File: src/rtl/dmac_master.sv
// Single-channel DMA engine: register-programmed word copy from source to destination
// memory as bus master M1, holding the bus for the whole burst and interrupting on completion.
module dmac_master #(
  parameter int ADDR_W = 8,
  parameter int DATA_W = 32
) (
  input  logic              clk,
  input  logic              reset_n,
  input  logic              S_sel,
  input  logic              S_wr,
  input  logic [3:0]        S_address,
  input  logic [DATA_W-1:0] S_din,
  output logic [DATA_W-1:0] S_dout,
  output logic              M_req,
  input  logic              M_grant,
  output logic [ADDR_W-1:0] M_address,
  output logic              M_wr,
  output logic [DATA_W-1:0] M_dout,
  input  logic [DATA_W-1:0] M_din,
  output logic              interrupt
);

  typedef enum logic [2:0] {IDLE, REQ, READ, LATCH, WRITE, DONE} state_e;

  state_e              state_q, state_d;
  logic                intFlag_q, intFlag_d;
  logic                intEn_q, intEn_d;
  logic [ADDR_W-1:0]   srcAddr_q, srcAddr_d;
  logic [ADDR_W-1:0]   dstAddr_q, dstAddr_d;
  logic [ADDR_W-1:0]   dataSize_q, dataSize_d;
  logic [ADDR_W-1:0]   srcPtr_q, srcPtr_d;
  logic [ADDR_W-1:0]   dstPtr_q, dstPtr_d;
  logic [ADDR_W-1:0]   remaining_q, remaining_d;
  logic [DATA_W-1:0]   data_q, data_d;

  logic busy;
  logic regWrite;
  logic startReq;
  logic unusedBits;

  assign busy       = (state_q != IDLE);
  assign regWrite   = S_sel & S_wr;
  assign startReq   = regWrite && (S_address == 4'h0) && S_din[0] && !busy;
  assign interrupt  = intFlag_q & intEn_q;
  assign unusedBits = ^S_din[DATA_W-1:ADDR_W];

  always_ff @(posedge clk or negedge reset_n) begin
    if (!reset_n) begin
      state_q     <= IDLE;
      intFlag_q   <= 1'b0;
      intEn_q     <= 1'b0;
      srcAddr_q   <= '0;
      dstAddr_q   <= '0;
      dataSize_q  <= '0;
      srcPtr_q    <= '0;
      dstPtr_q    <= '0;
      remaining_q <= '0;
      data_q      <= '0;
    end else begin
      state_q     <= state_d;
      intFlag_q   <= intFlag_d;
      intEn_q     <= intEn_d;
      srcAddr_q   <= srcAddr_d;
      dstAddr_q   <= dstAddr_d;
      dataSize_q  <= dataSize_d;
      srcPtr_q    <= srcPtr_d;
      dstPtr_q    <= dstPtr_d;
      remaining_q <= remaining_d;
      data_q      <= data_d;
    end
  end

  // Register writes come first so a completion set later in this block wins over a same-cycle clear.
  always_comb begin
    state_d     = state_q;
    intFlag_d   = intFlag_q;
    intEn_d     = intEn_q;
    srcAddr_d   = srcAddr_q;
    dstAddr_d   = dstAddr_q;
    dataSize_d  = dataSize_q;
    srcPtr_d    = srcPtr_q;
    dstPtr_d    = dstPtr_q;
    remaining_d = remaining_q;
    data_d      = data_q;
    M_req       = 1'b0;
    M_address   = '0;
    M_wr        = 1'b0;
    M_dout      = '0;

    if (regWrite) begin
      case (S_address)
        4'h1: if (!S_din[0]) intFlag_d = 1'b0;
        4'h2: intEn_d = S_din[0];
        4'h3: if (!busy) srcAddr_d = S_din[ADDR_W-1:0];
        4'h4: if (!busy) dstAddr_d = S_din[ADDR_W-1:0];
        4'h5: if (!busy) dataSize_d = S_din[ADDR_W-1:0];
        default: ;
      endcase
    end

    case (state_q)
      IDLE: begin
        if (startReq) begin
          if (dataSize_q != '0) begin
            state_d     = REQ;
            srcPtr_d    = srcAddr_q;
            dstPtr_d    = dstAddr_q;
            remaining_d = dataSize_q;
          end else begin
            intFlag_d = 1'b1;
          end
        end
      end
      REQ: begin
        M_req = 1'b1;
        if (M_grant) state_d = READ;
      end
      READ: begin
        M_req     = 1'b1;
        M_address = srcPtr_q;
        if (M_grant) state_d = LATCH;
      end
      // Capture only on a granted cycle, so a stalled LATCH takes M_din again once the bus returns.
      LATCH: begin
        M_req = 1'b1;
        if (M_grant) begin
          data_d   = M_din;
          srcPtr_d = srcPtr_q + ADDR_W'(1);
          state_d  = WRITE;
        end
      end
      WRITE: begin
        M_req     = 1'b1;
        M_address = dstPtr_q;
        M_dout    = data_q;
        if (M_grant) begin
          M_wr        = 1'b1;
          dstPtr_d    = dstPtr_q + ADDR_W'(1);
          remaining_d = remaining_q - ADDR_W'(1);
          state_d     = (remaining_q == ADDR_W'(1)) ? DONE : READ;
        end
      end
      DONE: begin
        intFlag_d = 1'b1;
        state_d   = IDLE;
      end
      default: state_d = IDLE;
    endcase
  end

  always_comb begin
    S_dout = '0;
    if (S_sel && !S_wr) begin
      case (S_address)
        4'h1: S_dout[0] = intFlag_q;
        4'h2: S_dout[0] = intEn_q;
        4'h3: S_dout[ADDR_W-1:0] = srcAddr_q;
        4'h4: S_dout[ADDR_W-1:0] = dstAddr_q;
        4'h5: S_dout[ADDR_W-1:0] = dataSize_q;
        4'h6: S_dout[0] = busy;
        default: S_dout = '0;
      endcase
    end
  end

endmodule

File: config.mk
export PLATFORM = asap7
export DESIGN_NAME = dmac_master
export DESIGN_NICKNAME = d
export VERILOG_FILES = /design/src/rtl/dmac_master.sv
export SDC_FILE = /design/constraint.sdc
export NUM_CORES = 1
export LEC_CHECK = 0
export ABC_AREA = 1
export BUFFER_PORTS_ARGS = -buffer_cell BUFx4_ASAP7_75t_R
export CORE_MARGIN = 1
export CORE_UTILIZATION = 60
export CORNER = BC
export DETAILED_ROUTE_END_ITERATION = 7
export HOLD_SLACK_MARGIN = 3.0
export PLACE_DENSITY = 0.88
export SLEW_MARGIN = 0
export SYNTH_ARGS = -nofsm -noshare
export SYNTH_HDL_FRONTEND = slang
export SYNTH_SLANG_ARGS = --single-unit
File: constraint.sdc
# times in ps, capacitances in fF
create_clock -name clk -period 460 [get_ports clk]
set_input_delay 23 -clock clk [delete_from_list [all_inputs] [get_ports clk]]
set_output_delay 23 -clock clk [all_outputs]
set_load 5 [all_outputs]
File: asap7_excerpts/config.mk
# Excerpt of asap7/config.mk
# The design's config.mk overrides what is set with ?=.
export DONT_USE_CELLS          = *x1p*_ASAP7* *xp*_ASAP7*
export DONT_USE_CELLS          += SDF* ICG*
export IO_PLACER_H             ?= M4
export IO_PLACER_V             ?= M5
export MIN_ROUTING_LAYER       ?= M2
export MIN_CLK_ROUTING_LAYER   ?= M4
export MAX_ROUTING_LAYER       ?= M7
File: asap7_excerpts/tech.lef
# Excerpt of asap7/lef/asap7_tech_1x_201209.lef
LAYER M1
  TYPE ROUTING ;
  DIRECTION VERTICAL ;
  PITCH 0.036 ;
  WIDTH 0.018 ;
END M1
LAYER M2
  TYPE ROUTING ;
  DIRECTION HORIZONTAL ;
  WIDTH 0.018 ;
  PITCH 0.045 0.036 ;
END M2
LAYER M3
  TYPE ROUTING ;
  DIRECTION VERTICAL ;
  PITCH 0.036 ;
  WIDTH 0.018 ;
END M3
LAYER M4
  TYPE ROUTING ;
  DIRECTION HORIZONTAL ;
  PITCH 0.048 ;
  WIDTH 0.024 ;
END M4
LAYER M5
  TYPE ROUTING ;
  DIRECTION VERTICAL ;
  PITCH 0.048 ;
  WIDTH 0.024 ;
END M5
LAYER M6
  TYPE ROUTING ;
  DIRECTION HORIZONTAL ;
  PITCH 0.064 ;
  WIDTH 0.032 ;
END M6
LAYER M7
  TYPE ROUTING ;
  DIRECTION VERTICAL ;
  PITCH 0.064 ;
  WIDTH 0.032 ;
  TYPE ROUTING ;
  DIRECTION VERTICAL ;
END M7
# Excerpt of asap7/lef/asap7sc7p5t_28_R_1x_220121a.lef
SITE asap7sc7p5t
  CLASS CORE ;
  SIZE 0.054 BY 0.270 ;
END asap7sc7p5t
File: asap7_excerpts/setRC.tcl
# Excerpt of asap7/setRC.tcl
# Resistance in kohm and capacitance in fF, per um of wire. Final timing uses extracted values instead.
set_layer_rc -layer M2 -resistance 4.62311E-02 -capacitance 1.84542E-01
set_layer_rc -layer M3 -resistance 3.63251E-02 -capacitance 1.53955E-01
set_layer_rc -layer M4 -resistance 2.03083E-02 -capacitance 1.89434E-01
set_layer_rc -layer M5 -resistance 1.93005E-02 -capacitance 1.71593E-01
set_layer_rc -layer M6 -resistance 1.18619E-02 -capacitance 1.76146E-01
set_layer_rc -layer M7 -resistance 1.25311E-02 -capacitance 1.47030E-01
set_wire_rc -signal -resistance 3.23151E-02 -capacitance 1.73323E-01
set_wire_rc -clock -resistance 5.13971E-02 -capacitance 1.44549E-01
File: asap7_excerpts/cells.lib
/* Parts of the Liberty data used for synthesis and timing (excerpt, values as in the source). It
   holds, for a selection of cell families, the type with the most total area after synthesis of the
   first run. It also covers part of the worst setup path after synthesis of the first run. Delay
   tables are given for some arcs of that path, cut to the rows and columns near its slews and
   loads. All files have the units and conditions of the first. Everything else is left out. */
/* asap7/lib/NLDM/asap7sc7p5t_AO_RVT_FF_nldm_211120.lib.gz */
library (asap7sc7p5t_AO_RVT_FF_nldm_211120) {
  delay_model : table_lookup;
  capacitive_load_unit (1,ff);
  leakage_power_unit : "1pW";
  time_unit : "1ps";
  voltage_unit : "1V";
  nom_temperature : 0;
  nom_voltage : 0.77;
  operating_conditions (PVT_0P77V_0C) {
    process : 1;
    temperature : 0;
    voltage : 0.77;
  }
  cell (AO21x1_ASAP7_75t_R) {
    area : 0.08748;
    leakage_power () {
      value : 82.0151;
    }
    pin (Y) {
      direction : output;
      function : "(A1 * A2) + (B)";
    }
    pin (A1) {
      direction : input;
      capacitance : 0.620008;
    }
    pin (A2) {
      direction : input;
      capacitance : 0.634173;
    }
    pin (B) {
      direction : input;
      capacitance : 0.634463;
    }
  }
}
/* asap7/lib/NLDM/asap7sc7p5t_INVBUF_RVT_FF_nldm_220122.lib.gz */
library (asap7sc7p5t_INVBUF_RVT_FF_nldm_211120) {
  lu_table_template (delay_template_7x7_x1) {
    variable_1 : input_net_transition;
    variable_2 : total_output_net_capacitance;
  }
  cell (BUFx6f_ASAP7_75t_R) {
    area : 0.1458;
    pin (Y) {
      direction : output;
      function : "A";
      timing () {
        related_pin : "A";
        timing_sense : positive_unate;
        timing_type : combinational;
        cell_fall (delay_template_7x7_x1) {
          index_1 ("10, 20");
          index_2 ("5.76, 11.52");
          values ( \
            "14.9841, 17.745", \
            "18.0847, 20.795" \
          );
        }
      }
    }
    pin (A) {
      direction : input;
      capacitance : 1.33316;
    }
  }
  cell (INVx2_ASAP7_75t_R) {
    area : 0.05832;
    pin (Y) {
      direction : output;
      function : "!A";
      timing () {
        related_pin : "A";
        timing_sense : negative_unate;
        timing_type : combinational;
        cell_rise (delay_template_7x7_x1) {
          index_1 ("10, 20, 40");
          index_2 ("1.44, 2.88");
          values ( \
            "6.27745, 8.52927", \
            "8.25895, 11.2629", \
            "10.978, 14.9511" \
          );
        }
      }
    }
    pin (A) {
      direction : input;
      capacitance : 1.32045;
    }
  }
}
/* asap7/lib/NLDM/asap7sc7p5t_SIMPLE_RVT_FF_nldm_211120.lib.gz */
library (asap7sc7p5t_SIMPLE_RVT_FF_nldm_250407) {
  lu_table_template (delay_template_7x7) {
    variable_1 : input_net_transition;
    variable_2 : total_output_net_capacitance;
  }
  cell (NAND2x1_ASAP7_75t_R) {
    area : 0.08748;
    cell_leakage_power : 73.0228;
    leakage_power () {
      value : 73.0228;
    }
    pin (Y) {
      direction : output;
      function : "(!A) + (!B)";
    }
    pin (A) {
      direction : input;
      capacitance : 1.07898;
    }
    pin (B) {
      direction : input;
      capacitance : 1.08055;
    }
  }
  cell (NOR2x1_ASAP7_75t_R) {
    area : 0.08748;
    cell_leakage_power : 45.8729;
    leakage_power () {
      value : 45.8729;
    }
    pin (Y) {
      direction : output;
      function : "(!A * !B)";
      timing () {
        related_pin : "B";
        timing_sense : negative_unate;
        timing_type : combinational;
        cell_fall (delay_template_7x7) {
          index_1 ("10, 20, 40");
          index_2 ("2.88, 5.76");
          values ( \
            "12.5792, 19.3799", \
            "15.6103, 22.5113", \
            "20.0074, 28.5541" \
          );
        }
      }
    }
    pin (A) {
      direction : input;
      capacitance : 1.08944;
    }
    pin (B) {
      direction : input;
      capacitance : 1.10419;
    }
  }
}
/* asap7/lib/NLDM/asap7sc7p5t_SEQ_RVT_FF_nldm_220123.lib */
library (asap7sc7p5t_SEQ_RVT_FF_nldm_220123) {
  lu_table_template (delay_template_7x7) {
    variable_1 : input_net_transition;
    variable_2 : total_output_net_capacitance;
  }
  cell (DFFASRHQNx1_ASAP7_75t_R) {
    area : 0.37908;
    leakage_power () {
      value : 190.671;
    }
    pin (QN) {
      direction : output;
      function : "IQN";
      timing () {
        related_pin : "CLK";
        timing_sense : non_unate;
        timing_type : rising_edge;
        cell_fall (delay_template_7x7) {
          index_1 ("5, 10");
          index_2 ("0.72, 1.44, 2.88");
          values ( \
            "36.5224, 40.4407, 46.7566", \
            "38.0546, 41.9779, 48.2945" \
          );
        }
      }
    }
    pin (CLK) {
      direction : input;
      capacitance : 0.503152;
    }
    pin (D) {
      direction : input;
      capacitance : 0.623429;
    }
    pin (RESETN) {
      direction : input;
      capacitance : 0.802909;
    }
    pin (SETN) {
      direction : input;
      capacitance : 1.16446;
    }
    ff (IQN,IQNN) {
      clear : "!SETN";
      clocked_on : "CLK";
      next_state : "!D";
      preset : "!RESETN";
    }
  }
}
**Use of the excerpt's cells after synthesis of the first run**

Cells by type:

| library cell | number | total area (um2) |
|---|---|---|
| DFFASRHQNx1 | 85 | 32.222 |
| NAND2x1 | 91 | 7.961 |
| NOR2x1 | 88 | 7.698 |
| AO21x1 | 48 | 4.199 |
| BUFx6f | 3 | 0.437 |
| INVx2 | 6 | 0.350 |
| types not in the excerpt (24) | 291 | 29.277 |
| total | 612 | 82.144 |

**Worst setup path after synthesis of the first run, arc by arc**

Ideal clock, no wire load.

- Path kind: reg2out
- Launch clock arrival: 0.0 ps

Arcs:

| library cell | arc | transitions | input transition (ps) | output load (fF) | arc delay (ps) | arrival at the output (ps) |
|---|---|---|---|---|---|---|
| DFFASRHQNx1 | CLK to QN | rise to fall | 0.0 | 1.33 | 38.3 | 38.3 |
| BUFx6f | A to Y | fall to fall | 18.3 | 9.76 | 19.5 | 57.8 |
| NAND2x2 | A to Y | fall to rise | 11.9 | 5.27 | 15.3 | 73.1 |
| NOR2x2 | B to Y | rise to fall | 21.5 | 4.13 | 13.6 | 86.7 |
| INVx2 | A to Y | fall to rise | 16.4 | 1.77 | 8.2 | 94.9 |
| BUFx3 | A to Y | rise to rise | 9.6 | 10.46 | 21.9 | 116.8 |
| BUFx3 | A to Y | rise to rise | 23.9 | 10.49 | 25.4 | 142.2 |
| BUFx4f | A to Y | rise to rise | 24.2 | 11.04 | 23.3 | 165.5 |
| NOR2x1 | B to Y | rise to fall | 19.9 | 5.00 | 20.6 | 186.2 |

- Arrival: 186.2 ps
- Required time: 437.0 ps
- Slack: 250.8 ps

==> results of run 1 <==
-- worst paths after layout --
| path | start | endpoint | slack, ps |
|---|---|---|---|
| min in group clk | S_address[0] | intEn_q | 11 |
| worst min-delay path | reset_n | data_q[6] | -3 |
| worst max register to register | state_q[1] | state_q[0] | 153 |
| worst max-delay path | state_q[1] | M_dout[24] | 94 |
| worst min register to register | srcPtr_q[3] | srcPtr_q[3] | 40 |
| max in group asynchronous | reset_n | dstAddr_q[0] | 391 |
-- power groups by stage --
stage	Combinational (uW)	Sequential (uW)	Clock, uW
6_report	817	512	196
4_1_cts	809	511	197
3_3_place_gp	789	515	0
3_5_place_dp	800	518	0
2_1_floorplan	730	489	0
5_1_grt	850	518	205
-- layout make-up --
cell class	instances	area, um2
Clock buffer	14	1.81
Clock inverter	2	0.146
Fill cell	661	33.3
Inverter	68	3.06
Multi-Input combinational cell	408	42.5
Sequential cell	85	32.2
Tap cell	86	2.51
Tie cell	109	4.77
Timing Repair Buffer	167	15.1
-- registers in the layout, summed over array words and instances, names as in the netlist --
name / count
intEn_q: 1
data_q: 32
state_q: 3
srcAddr_q: 8
intFlag_q: 1
dstPtr_q: 8
dstAddr_q: 8
srcPtr_q: 8
dataSize_q: 8
remaining_q: 8
-- per-stage QoR --
stage          total power [uW]  area (um2)  cells  setup WS [ps]  hold slack (ps)
2_1_floorplan              1220        86.8    719            251             6.10
3_3_place_gp               1300        95.4    857            156             39.4
3_5_place_dp               1320        95.4    857            153             39.9
4_1_cts                    1520         100    912           98.3             3.03
5_1_grt                    1570         102    939           81.7             8.29
6_report                   1530         102    939           94.4            -2.73
-- routing by layer --
metal,global-route usage [%],vias to the layer above,share of wire [%]
M7,0,-,0
M1,-,2279,-
M2,23.4,3247,34
M4,2.48,100,9.3
M6,0,0,0
M5,4.78,0,5.0
M3,22.0,401,52
-- layout by cell type, fill, tap and decap left out, types with 2 or more instances in the layout --
cell / synthesis / final
AND2x2: 11 / 11
AND3x1: 4 / 4
AO21x1: 48 / 48
AO32x1: 7 / 7
AOI21x1: 20 / 20
AOI22x1: 10 / 10
BUFx12: 0 / 2
BUFx2: 35 / 67
BUFx4: 0 / 108
BUFx8: 0 / 2
DFFASRHQNx1: 85 / 85
INVx1: 62 / 62
INVx2: 6 / 6
INVx3: 0 / 2
NAND2x1: 91 / 91
NAND2x2: 31 / 31
NAND3x1: 8 / 8
NAND3x2: 2 / 2
NOR2x1: 88 / 88
NOR2x2: 5 / 5
NOR3x1: 2 / 2
OA21x2: 41 / 41
OAI21x1: 25 / 25
OR4x1: 2 / 2
TIEHIx1: 1 / 85
TIELOx1: 1 / 24
XNOR2x2: 2 / 2
XOR2x2: 9 / 9
-- logic make-up (layout without fill, tap and decap cells) --
logic type | count (synthesis) | in the layout | synth area share, %
and+or+nand+nor | 245 | 245 | 30.1
buffers and inverters | 117 | 251 | 8.93
xor gates and xnor gates | 11 | 11 | 2.15
other | 2 | 109 | 0.106
DFF | 85 | 85 | 39.2
AOI/OAI and AO/OA | 152 | 152 | 19.5
==> flow_metrics.env, run 1 <==
export IMPL_hold_viol_final=3
export IMPL_routabilityCongestion=0.548
export IMPL_wl_um=1670
export IMPL_fin_crit_ps=366
export IMPL_final_util_pct=75.4
export IMPL_max_freq_ghz=2.74
export IMPL_cts_sinks=85
export IMPL_die_width_um=13.7
export IMPL_ctsResizeCount=0
export IMPL_area_growth_pct=24.4
export IMPL_power_switching_uw=682
export IMPL_ant_nets=0
export IMPL_rsz0062_at_grt="no"
export IMPL_slowest_stage="DFFASRHQNx1"
export IMPL_io_pins=148
export IMPL_reg2reg_depth=9
export IMPL_swShare_pct=44.7
export IMPL_path_cells="NAND2x2 -> NOR2x2 -> INVx2 -> BUFx6f -> NOR2x1 -> BUFx4"
export IMPL_rows=43
export IMPL_numCtsBuffers=9
export IMPL_min_period_over_period_pct=79.5
export IMPL_htreeDepth=3
export IMPL_gr_total_overflow=0
export IMPL_start_util_pct=60.7
export IMPL_tightest_slew_ps=219
export IMPL_netlist_top_cells_area="DFFASRHQNx1 39%, NAND2x1 9.7%, NOR2x1 9.4%"
export IMPL_seq_area_frac_synth_pct=39.2
export IMPL_grtUsageTotal_pct=10.7
export IMPL_seqPwrFrac_pct=33.6
export IMPL_power_density_mw_per_mm2=14900
export IMPL_wl_per_cell_um=1.78
export IMPL_coreArea_um2=135
export IMPL_drt_iter0_drc=145
export IMPL_power_frac_comb_pct=53.6
export IMPL_violations="negative hold slack"
export IMPL_clkPwrFrac_pct=12.8
export IMPL_die_area_um2=188
export IMPL_arrival_ps=343
export IMPL_hpwl_um=1210
export IMPL_outcome="finished, violations left"
export IMPL_crit_fanout=29
export IMPL_drc_errors=0
export IMPL_synth_top_cell_by_area="DFFASRHQNx1"
export IMPL_clockBufferDepth=2
export IMPL_setup_viol=0
export IMPL_end_kind="output pin"
export IMPL_cp_required_ps=437
export IMPL_whs_ps=-2.73
export IMPL_grt_pass1_vias=5670
export IMPL_wl_m3_um=869
export IMPL_synth_most_common_cell="NAND2x1"
export IMPL_yosys_warnings=1
export IMPL_worst_setup_path_start_kind="flip-flop"
export IMPL_cts_tree="built"
export IMPL_io_buffers=99
export IMPL_fin_worst_skew_ps=3.23
export IMPL_drt_first_pass_iters=3
export IMPL_crit_family="buffers and inverters"
export IMPL_hp_class="in -> async"
export IMPL_synthCells=612
export IMPL_vias_per_cell=6.42
export IMPL_path_clk_slew_ps=19
export IMPL_diodes=0
export IMPL_critical_path_class="reg -> out"
export IMPL_via_count=6027
export IMPL_syn_area_per_cell_um2=0.134
export IMPL_grt_pass1_wl_um=2660
export IMPL_ys_seq_elements=85
export IMPL_yosysTopAreaCellShare_pct=39.2
export IMPL_num_nets_final=921
export IMPL_wl_m4_um=155
export IMPL_power_leakage_uw=0.0539
export IMPL_finalSetupTns_ps=0
export IMPL_async_reset_ff_share_pct=100
export IMPL_max_stage_delay_ps=74
export IMPL_critPathBufInv=3
export IMPL_cp_depth=6
export IMPL_vdd_drop_max_mv=5.63
export IMPL_synthFlopType="DFFASRHQNx1"
export IMPL_slew_headroom_pct=31.7
export IMPL_yosys_top_cells_count="91 x NAND2x1, 88 x NOR2x1, 85 x DFFASRHQNx1"
export IMPL_synth_cell_area_um2=82.1
export IMPL_p_int_uw=843
export IMPL_cap_violations=0
export IMPL_cts_root_buf="BUFx4"
export IMPL_cts_hold_buffers=39
export IMPL_dieHeight_um=13.7
export IMPL_cts_setup_buffers=0
export IMPL_grt_start_max_net_pins=86
export IMPL_report_final_slew_viol_count=0
export IMPL_final_layout_size_suffix_gt1_share_pct=34.0
export IMPL_m2Wirelength_um=562
export IMPL_synth_distinct_cells=30
export IMPL_clk_latency_ps=48
No activity file was read; power rests on OpenSTA's default activity.
==> run 2, diff against run 1 <==
--- a/config.mk
+++ b/config.mk
@@ -5,14 +5,14 @@
 export SDC_FILE = /design/constraint.sdc
 export NUM_CORES = 1
 export LEC_CHECK = 0
-export ABC_AREA = 1
+export ABC_AREA = 0
 export BUFFER_PORTS_ARGS = -buffer_cell BUFx4_ASAP7_75t_R
 export CORE_MARGIN = 1
-export CORE_UTILIZATION = 60
+export CORE_UTILIZATION = 54
 export CORNER = BC
 export DETAILED_ROUTE_END_ITERATION = 7
 export HOLD_SLACK_MARGIN = 3.0
-export PLACE_DENSITY = 0.88
+export PLACE_DENSITY = 0.82
 export SLEW_MARGIN = 0
 export SYNTH_ARGS = -nofsm -noshare
 export SYNTH_HDL_FRONTEND = slang
==> constraint.sdc (replaced) <==
# times in ps, capacitances in fF
create_clock -name clk -period 360 [get_ports clk]
set_input_delay 18 -clock clk [delete_from_list [all_inputs] [get_ports clk]]
set_output_delay 18 -clock clk [all_outputs]
set_load 5 [all_outputs]
==> flow_metrics.env, run 2 <==
export IMPL_gr_total_overflow=0
export IMPL_vdd_drop_max_mv=7.08
export IMPL_start_util_pct=55.1
export IMPL_synth_xor_area_share_pct=0.223
export IMPL_drt_first_pass_iters=4
export IMPL_yosys_top_cells_count="92 x NOR2x1, 85 x DFFASRHQNx1, 73 x AO21x1"
export IMPL_synth_cell_area_um2=71.9
export IMPL_swShare_pct=40.9
export IMPL_dieHeight_um=13.5
export IMPL_whs_ps=6.01
export IMPL_hold_viol_final=0
export IMPL_r2r_start="state_q[0]"
export IMPL_synth_compound_area_share_pct=24.0
export IMPL_coreArea_um2=130
export IMPL_power_leakage_uw=0.0463
export IMPL_rrSetupSlack_ps=81
export IMPL_end_kind="output pin"
export IMPL_top_register="data_q"
export IMPL_clkPwrFrac_pct=12.1
export IMPL_cts_root_buf="BUFx4"
export IMPL_hp_class="in -> reg"
export IMPL_clk_latency_ps=49
export IMPL_wl_um=1630
export IMPL_netlist_top_cells_area="DFFASRHQNx1 45%, NOR2x1 11%, AO21x1 8.9%"
export IMPL_rows=42
export IMPL_diodes=0
export IMPL_num_nets_final=838
export IMPL_synthFlopType="DFFASRHQNx1"
export IMPL_min_delay_path_depth=3
export IMPL_most_common_layout_cells="108 x BUFx4, 92 x NOR2x1, 85 x DFFASRHQNx1, 85 x TIEHIx1, 83 x BUFx2"
export IMPL_seq_area_frac_synth_pct=44.8
export IMPL_async_reset_ff_share_pct=100
export IMPL_hp_start="M_grant"
export IMPL_synth_most_common_cell="NOR2x1"
export IMPL_ys_seq_elements=85
export IMPL_setup_viol=0
export IMPL_cts_setup_buffers=0
export IMPL_cap_violations=0
export IMPL_clockBufferDepth=2
export IMPL_via_count=5902
export IMPL_numCtsBuffers=9
export IMPL_reg2reg_depth=5
export IMPL_reg2reg_to="srcPtr_q[1]"
export IMPL_report_final_slew_viol_count=0
export IMPL_die_area_um2=183
export IMPL_fin_crit_ps=321
export IMPL_layout_commonest_cell="BUFx4"
export IMPL_grtUsageTotal_pct=11.0
export IMPL_largest_reg_flops=32
export IMPL_tightest_slew_ps=181
export IMPL_post_synth_and_or_nand_nor_area_fraction_pct=22.5
export IMPL_hpwl_um=1150
export IMPL_area_growth_pct=29.7
export IMPL_grt_start_max_net_pins=86
export IMPL_p_int_uw=1210
export IMPL_synth_top_cell_by_area="DFFASRHQNx1"
export IMPL_worst_setup_path_start_kind="flip-flop"
export IMPL_min_period_over_period_pct=89.0
export IMPL_ctsResizeCount=0
export IMPL_syn_area_per_cell_um2=0.139
export IMPL_power_density_mw_per_mm2=22000
export IMPL_cts_sinks=85
export IMPL_io_buffers=99
export IMPL_grt_pass1_vias=5386
export IMPL_synthCells=518
export IMPL_drc_errors=0
export IMPL_cts_hold_buffers=81
export IMPL_finalSetupTns_ps=0
export IMPL_cp_required_ps=342
export IMPL_rsz0062_at_grt="no"
export IMPL_arrival_ps=303
export IMPL_die_width_um=13.5
export IMPL_routabilityCongestion=0.556
export IMPL_fin_worst_skew_ps=3.26
export IMPL_path_clk_slew_ps=20
export IMPL_synthAdderAreaFrac_pct=0
export IMPL_power_switching_uw=839
export IMPL_critical_path_class="reg -> out"
export IMPL_yosysTopAreaCellShare_pct=44.8
export IMPL_grt_pass1_wl_um=2550
export IMPL_drt_iter0_drc=173
export IMPL_synth_comb_area_leader="compound AO/OA/AOI/OAI gates"
export IMPL_final_layout_size_suffix_gt1_share_pct=33.6
export IMPL_synth_distinct_cells=35
export IMPL_slew_headroom_pct=43.4
export IMPL_vias_per_cell=6.91
export IMPL_wl_per_cell_um=1.90
export IMPL_seqPwrFrac_pct=40.0
export IMPL_outcome="complete, no violations"
export IMPL_crit_fanout=29
export IMPL_io_pins=148
export IMPL_htreeDepth=3
export IMPL_ant_nets=0
export IMPL_cts_tree="built"
export IMPL_power_frac_comb_pct=47.9
export IMPL_max_freq_ghz=3.12
export IMPL_yosys_warnings=1
export IMPL_hold_path_end="state_q[1]"
run 2: cell count changes in the layout (fill, tap and decap cells not counted), sizes merged, moves of 10 or more:
cell and change:
INV -31, AOI21 -11, AO21 +27, OR4 +11
OAI21 -12, NAND3 -10, NAND2 -99, OR3 +15
BUF +16, OA21 -13
run 2: metrics by stage:
| step | std cells | area, um2 | power (uW) | setup slack [ps] | util [%] |
|---|---|---|---|---|---|
| finish | 854 | 93.2 | 2050 | 39.5 | 71.5 |
| global route | 854 | 93.2 | 2110 | 30.2 | 71.5 |
| CTS | 853 | 93.1 | 2040 | 44.0 | 71.4 |
| detailed placement | 756 | 85.1 | 1780 | 86.0 | 65.2 |
| global placement | 756 | 85.1 | 1760 | 87.8 | 65.2 |
| floorplan | 625 | 76.6 | 1590 | 158 | - |
run 2: power by group through the flow:
stage	clock network (uW)	registers (uW)	logic (uW)
finish	248	820	983
global route	260	830	1020
CTS	250	816	977
detailed placement	0	827	955
global placement	0	821	943
floorplan	0	776	816
run 2: worst max-delay path, stage by stage (launching register included):
cell and delay, ps:
DFFASRHQNx1 80, AND2x2 38, NAND2x2 43, BUFx3 39, NOR2x1 13, BUFx4 24
run 2: logic make-up after synthesis:
group                     count (synthesis)
buffers and inverters                    92
and+or+nand+nor                         175
xor gates and xnor gates                  1
AOI/OAI and AO/OA                       163
other                                     2
DFF                                      85
run 2: final cells by class:
| class | count | area, um2 |
|---|---|---|
| Clock buffer | 13 | 1.63 |
| Clock inverter | 3 | 0.496 |
| Fill cell | 671 | 37.2 |
| Inverter | 37 | 1.62 |
| Multi-Input combinational cell | 339 | 33.6 |
| Sequential cell | 85 | 32.2 |
| Tap cell | 84 | 2.45 |
| Tie cell | 109 | 4.77 |
| Timing Repair Buffer | 184 | 16.4 |
run 2: routing by layer:
layer,vias to the layer above,wire [um],GRT usage [%]
M7,-,0,0
M6,0,0,0
M5,0,90,4.36
M4,108,170,2.80
M3,461,833,22.0
M2,3177,531,24.8
M1,2156,-,-
run 2: how the worst max path moves through the flow:
stage / slack [ps] / startpoint / cells past startpoint / end
6_report: 39 / state_q[0] / 5 / M_dout[5]
5_1_grt: 30 / state_q[0] / 5 / M_dout[5]
4_1_cts: 44 / state_q[0] / 5 / M_dout[5]
3_5_place_dp: 86 / state_q[0] / 5 / srcPtr_q[1]
3_3_place_gp: 88 / state_q[0] / 5 / srcPtr_q[1]
2_1_floorplan: 158 / state_q[1] / 5 / M_dout[21]
==> run 3, diff against run 2 <==
==> constraint.sdc (replaced) <==
# times in ps, capacitances in fF
create_clock -name clk -period 360 [get_ports clk]
set_input_delay 36 -clock clk [delete_from_list [all_inputs] [get_ports clk]]
set_output_delay 36 -clock clk [all_outputs]
set_load 5 [all_outputs]
==> flow_metrics.env, run 3 (synthesis results as in run 2) <==
export IMPL_outcome="finished, violations left"
export IMPL_violations="negative hold slack"
export IMPL_path_cells="AND2x2 -> AND2x2 -> AO32x1 -> BUFx4"
export IMPL_worst_setup_path_start_kind="flip-flop"
export IMPL_rows=42
export IMPL_power_frac_comb_pct=47.3
export IMPL_critPathLaunch="state_q[0]"
export IMPL_seqPwrFrac_pct=39.9
export IMPL_drt_iter0_drc=179
export IMPL_fin_crit_ps=325
export IMPL_end_kind="output pin"
export IMPL_report_final_slew_viol_count=0
export IMPL_power_switching_uw=829
export IMPL_power_density_mw_per_mm2=22900
export IMPL_clockBufferDepth=2
export IMPL_layout_commonest_cell="BUFx4"
export IMPL_wl_m3_um=806
export IMPL_r2r_start="state_q[0]"
export IMPL_critPathBufInv=1
export IMPL_finalSetupTns_ps=0
export IMPL_crit_fanout=32
export IMPL_fin_worst_skew_ps=2.86
export IMPL_die_width_um=13.5
export IMPL_max_stage_delay_ps=80
export IMPL_slew_headroom_pct=35.9
export IMPL_min_period_over_period_pct=90.4
export IMPL_cts_tree="built"
export IMPL_routabilityCongestion=0.547
export IMPL_num_nets_final=790
export IMPL_numCtsBuffers=9
export IMPL_rsz0062_at_grt="no"
export IMPL_whs_ps=-0.257
export IMPL_grt_pass1_vias=5139
export IMPL_setup_viol=0
export IMPL_clkPwrFrac_pct=12.8
export IMPL_area_growth_pct=24.7
export IMPL_critical_path_class="reg -> out"
export IMPL_design_area_um2=89.7
export IMPL_most_common_layout_cells="108 x BUFx4, 92 x NOR2x1, 85 x DFFASRHQNx1, 85 x TIEHIx1, 73 x AO21x1"
export IMPL_tightest_slew_ps=205
export IMPL_io_buffers=99
export IMPL_vdd_drop_max_mv=7.86
export IMPL_crit_family="simple AND/OR/NAND/NOR gates"
export IMPL_max_freq_ghz=3.07
export IMPL_grt_start_max_net_pins=86
export IMPL_wl_per_cell_um=2.00
export IMPL_wl_um=1610
export IMPL_cts_root_buf="BUFx4"
export IMPL_vias_per_cell=6.89
export IMPL_hpwl_um=1170
export IMPL_drt_first_pass_iters=4
export IMPL_final_util_pct=68.7
export IMPL_cap_violations=0
export IMPL_dieHeight_um=13.5
export IMPL_slowest_stage="DFFASRHQNx1"
export IMPL_wl_m4_um=166
export IMPL_arrival_ps=289
export IMPL_top_register="data_q"
export IMPL_path_clk_slew_ps=19
export IMPL_coreArea_um2=130
export IMPL_die_area_um2=183
export IMPL_critical_path_most_common_cell="AND2x2"
export IMPL_place_area_um2=85.1
export IMPL_ant_nets=0
export IMPL_power_leakage_uw=0.0444
export IMPL_start_util_pct=55.1
export IMPL_grtUsageTotal_pct=10.7
export IMPL_diodes=0
export IMPL_swShare_pct=40.4
export IMPL_largest_reg_flops=32
export IMPL_nFillCells=668
export IMPL_htreeDepth=3
export IMPL_io_pins=148
export IMPL_power_uw=2050
export IMPL_hp_class="in -> async"
export IMPL_rrSetupSlack_ps=84
export IMPL_cp_required_ps=324
export IMPL_ctsResizeCount=0
export IMPL_hold_viol_final=1
export IMPL_final_layout_size_suffix_gt1_share_pct=29.1
export IMPL_m2Wirelength_um=537
export IMPL_gr_total_overflow=0
export IMPL_drc_errors=0
export IMPL_clk_latency_ps=48
export IMPL_cts_sinks=85
export IMPL_p_int_uw=1230
export IMPL_via_count=5550
export IMPL_grt_pass1_wl_um=2490
==> run 3: cell types whose count changed in the layout (fill, tap and decap cells not counted), sizes merged <==
cell     change
BUF         -47
INV          -1
CKINVDC      -1
==> run 3: layout make-up <==
cell class                      instances  area (um2)  area share [%]
Multi-Input combinational cell        339        33.6            37.5
Sequential cell                        85        32.2            35.9
Timing Repair Buffer                  136        12.9            14.4
Tie cell                              109        4.77            5.32
Tap cell                               84        2.45            2.73
Clock buffer                           14        1.97            2.20
Inverter                               37        1.62            1.81
Clock inverter                          1       0.102           0.114
==> run 3: through the flow <==
stage	instances	setup slack [ps]
6_report	805	34.6
5_1_grt	805	27.7
4_1_cts	795	41.6
3_5_place_dp	756	87.6
3_3_place_gp	756	90.2
2_1_floorplan	625	140
==> run 3: worst paths after layout <==
path,endpoint,depth (start not counted)
worst max-delay path,M_address[6],4
worst min-delay path,intEn_q,1
worst max register to register,srcPtr_q[1],5
worst min register to register,remaining_q[3],1
max in group asynchronous,data_q[5],1
min in group clk,dstAddr_q[1],2
==> run 3: power by group through the flow <==
stage               clock, uW  sequential (uW)  combinational, uW
detailed placement          0              826                956
floorplan                   0              776                816
global route              275              829               1010
global placement            0              821                942
CTS                       266              816                965
finish                    263              820                972
==> run 3: timing repair <==
item | 4_1_cts | 5_1_grt
setup buffers | 0 | 0
hold buffers | 24 | 10
endpoints found under the hold margin | 24 | 10
==> run 3: metal layers <==
layer / GRT usage, % / part of all wire, %
M2: 23.9 / 33
M3: 21.1 / 50
M4: 3.20 / 10
M5: 5.01 / 6.1
M6: 0 / 0
M7: 0 / 0
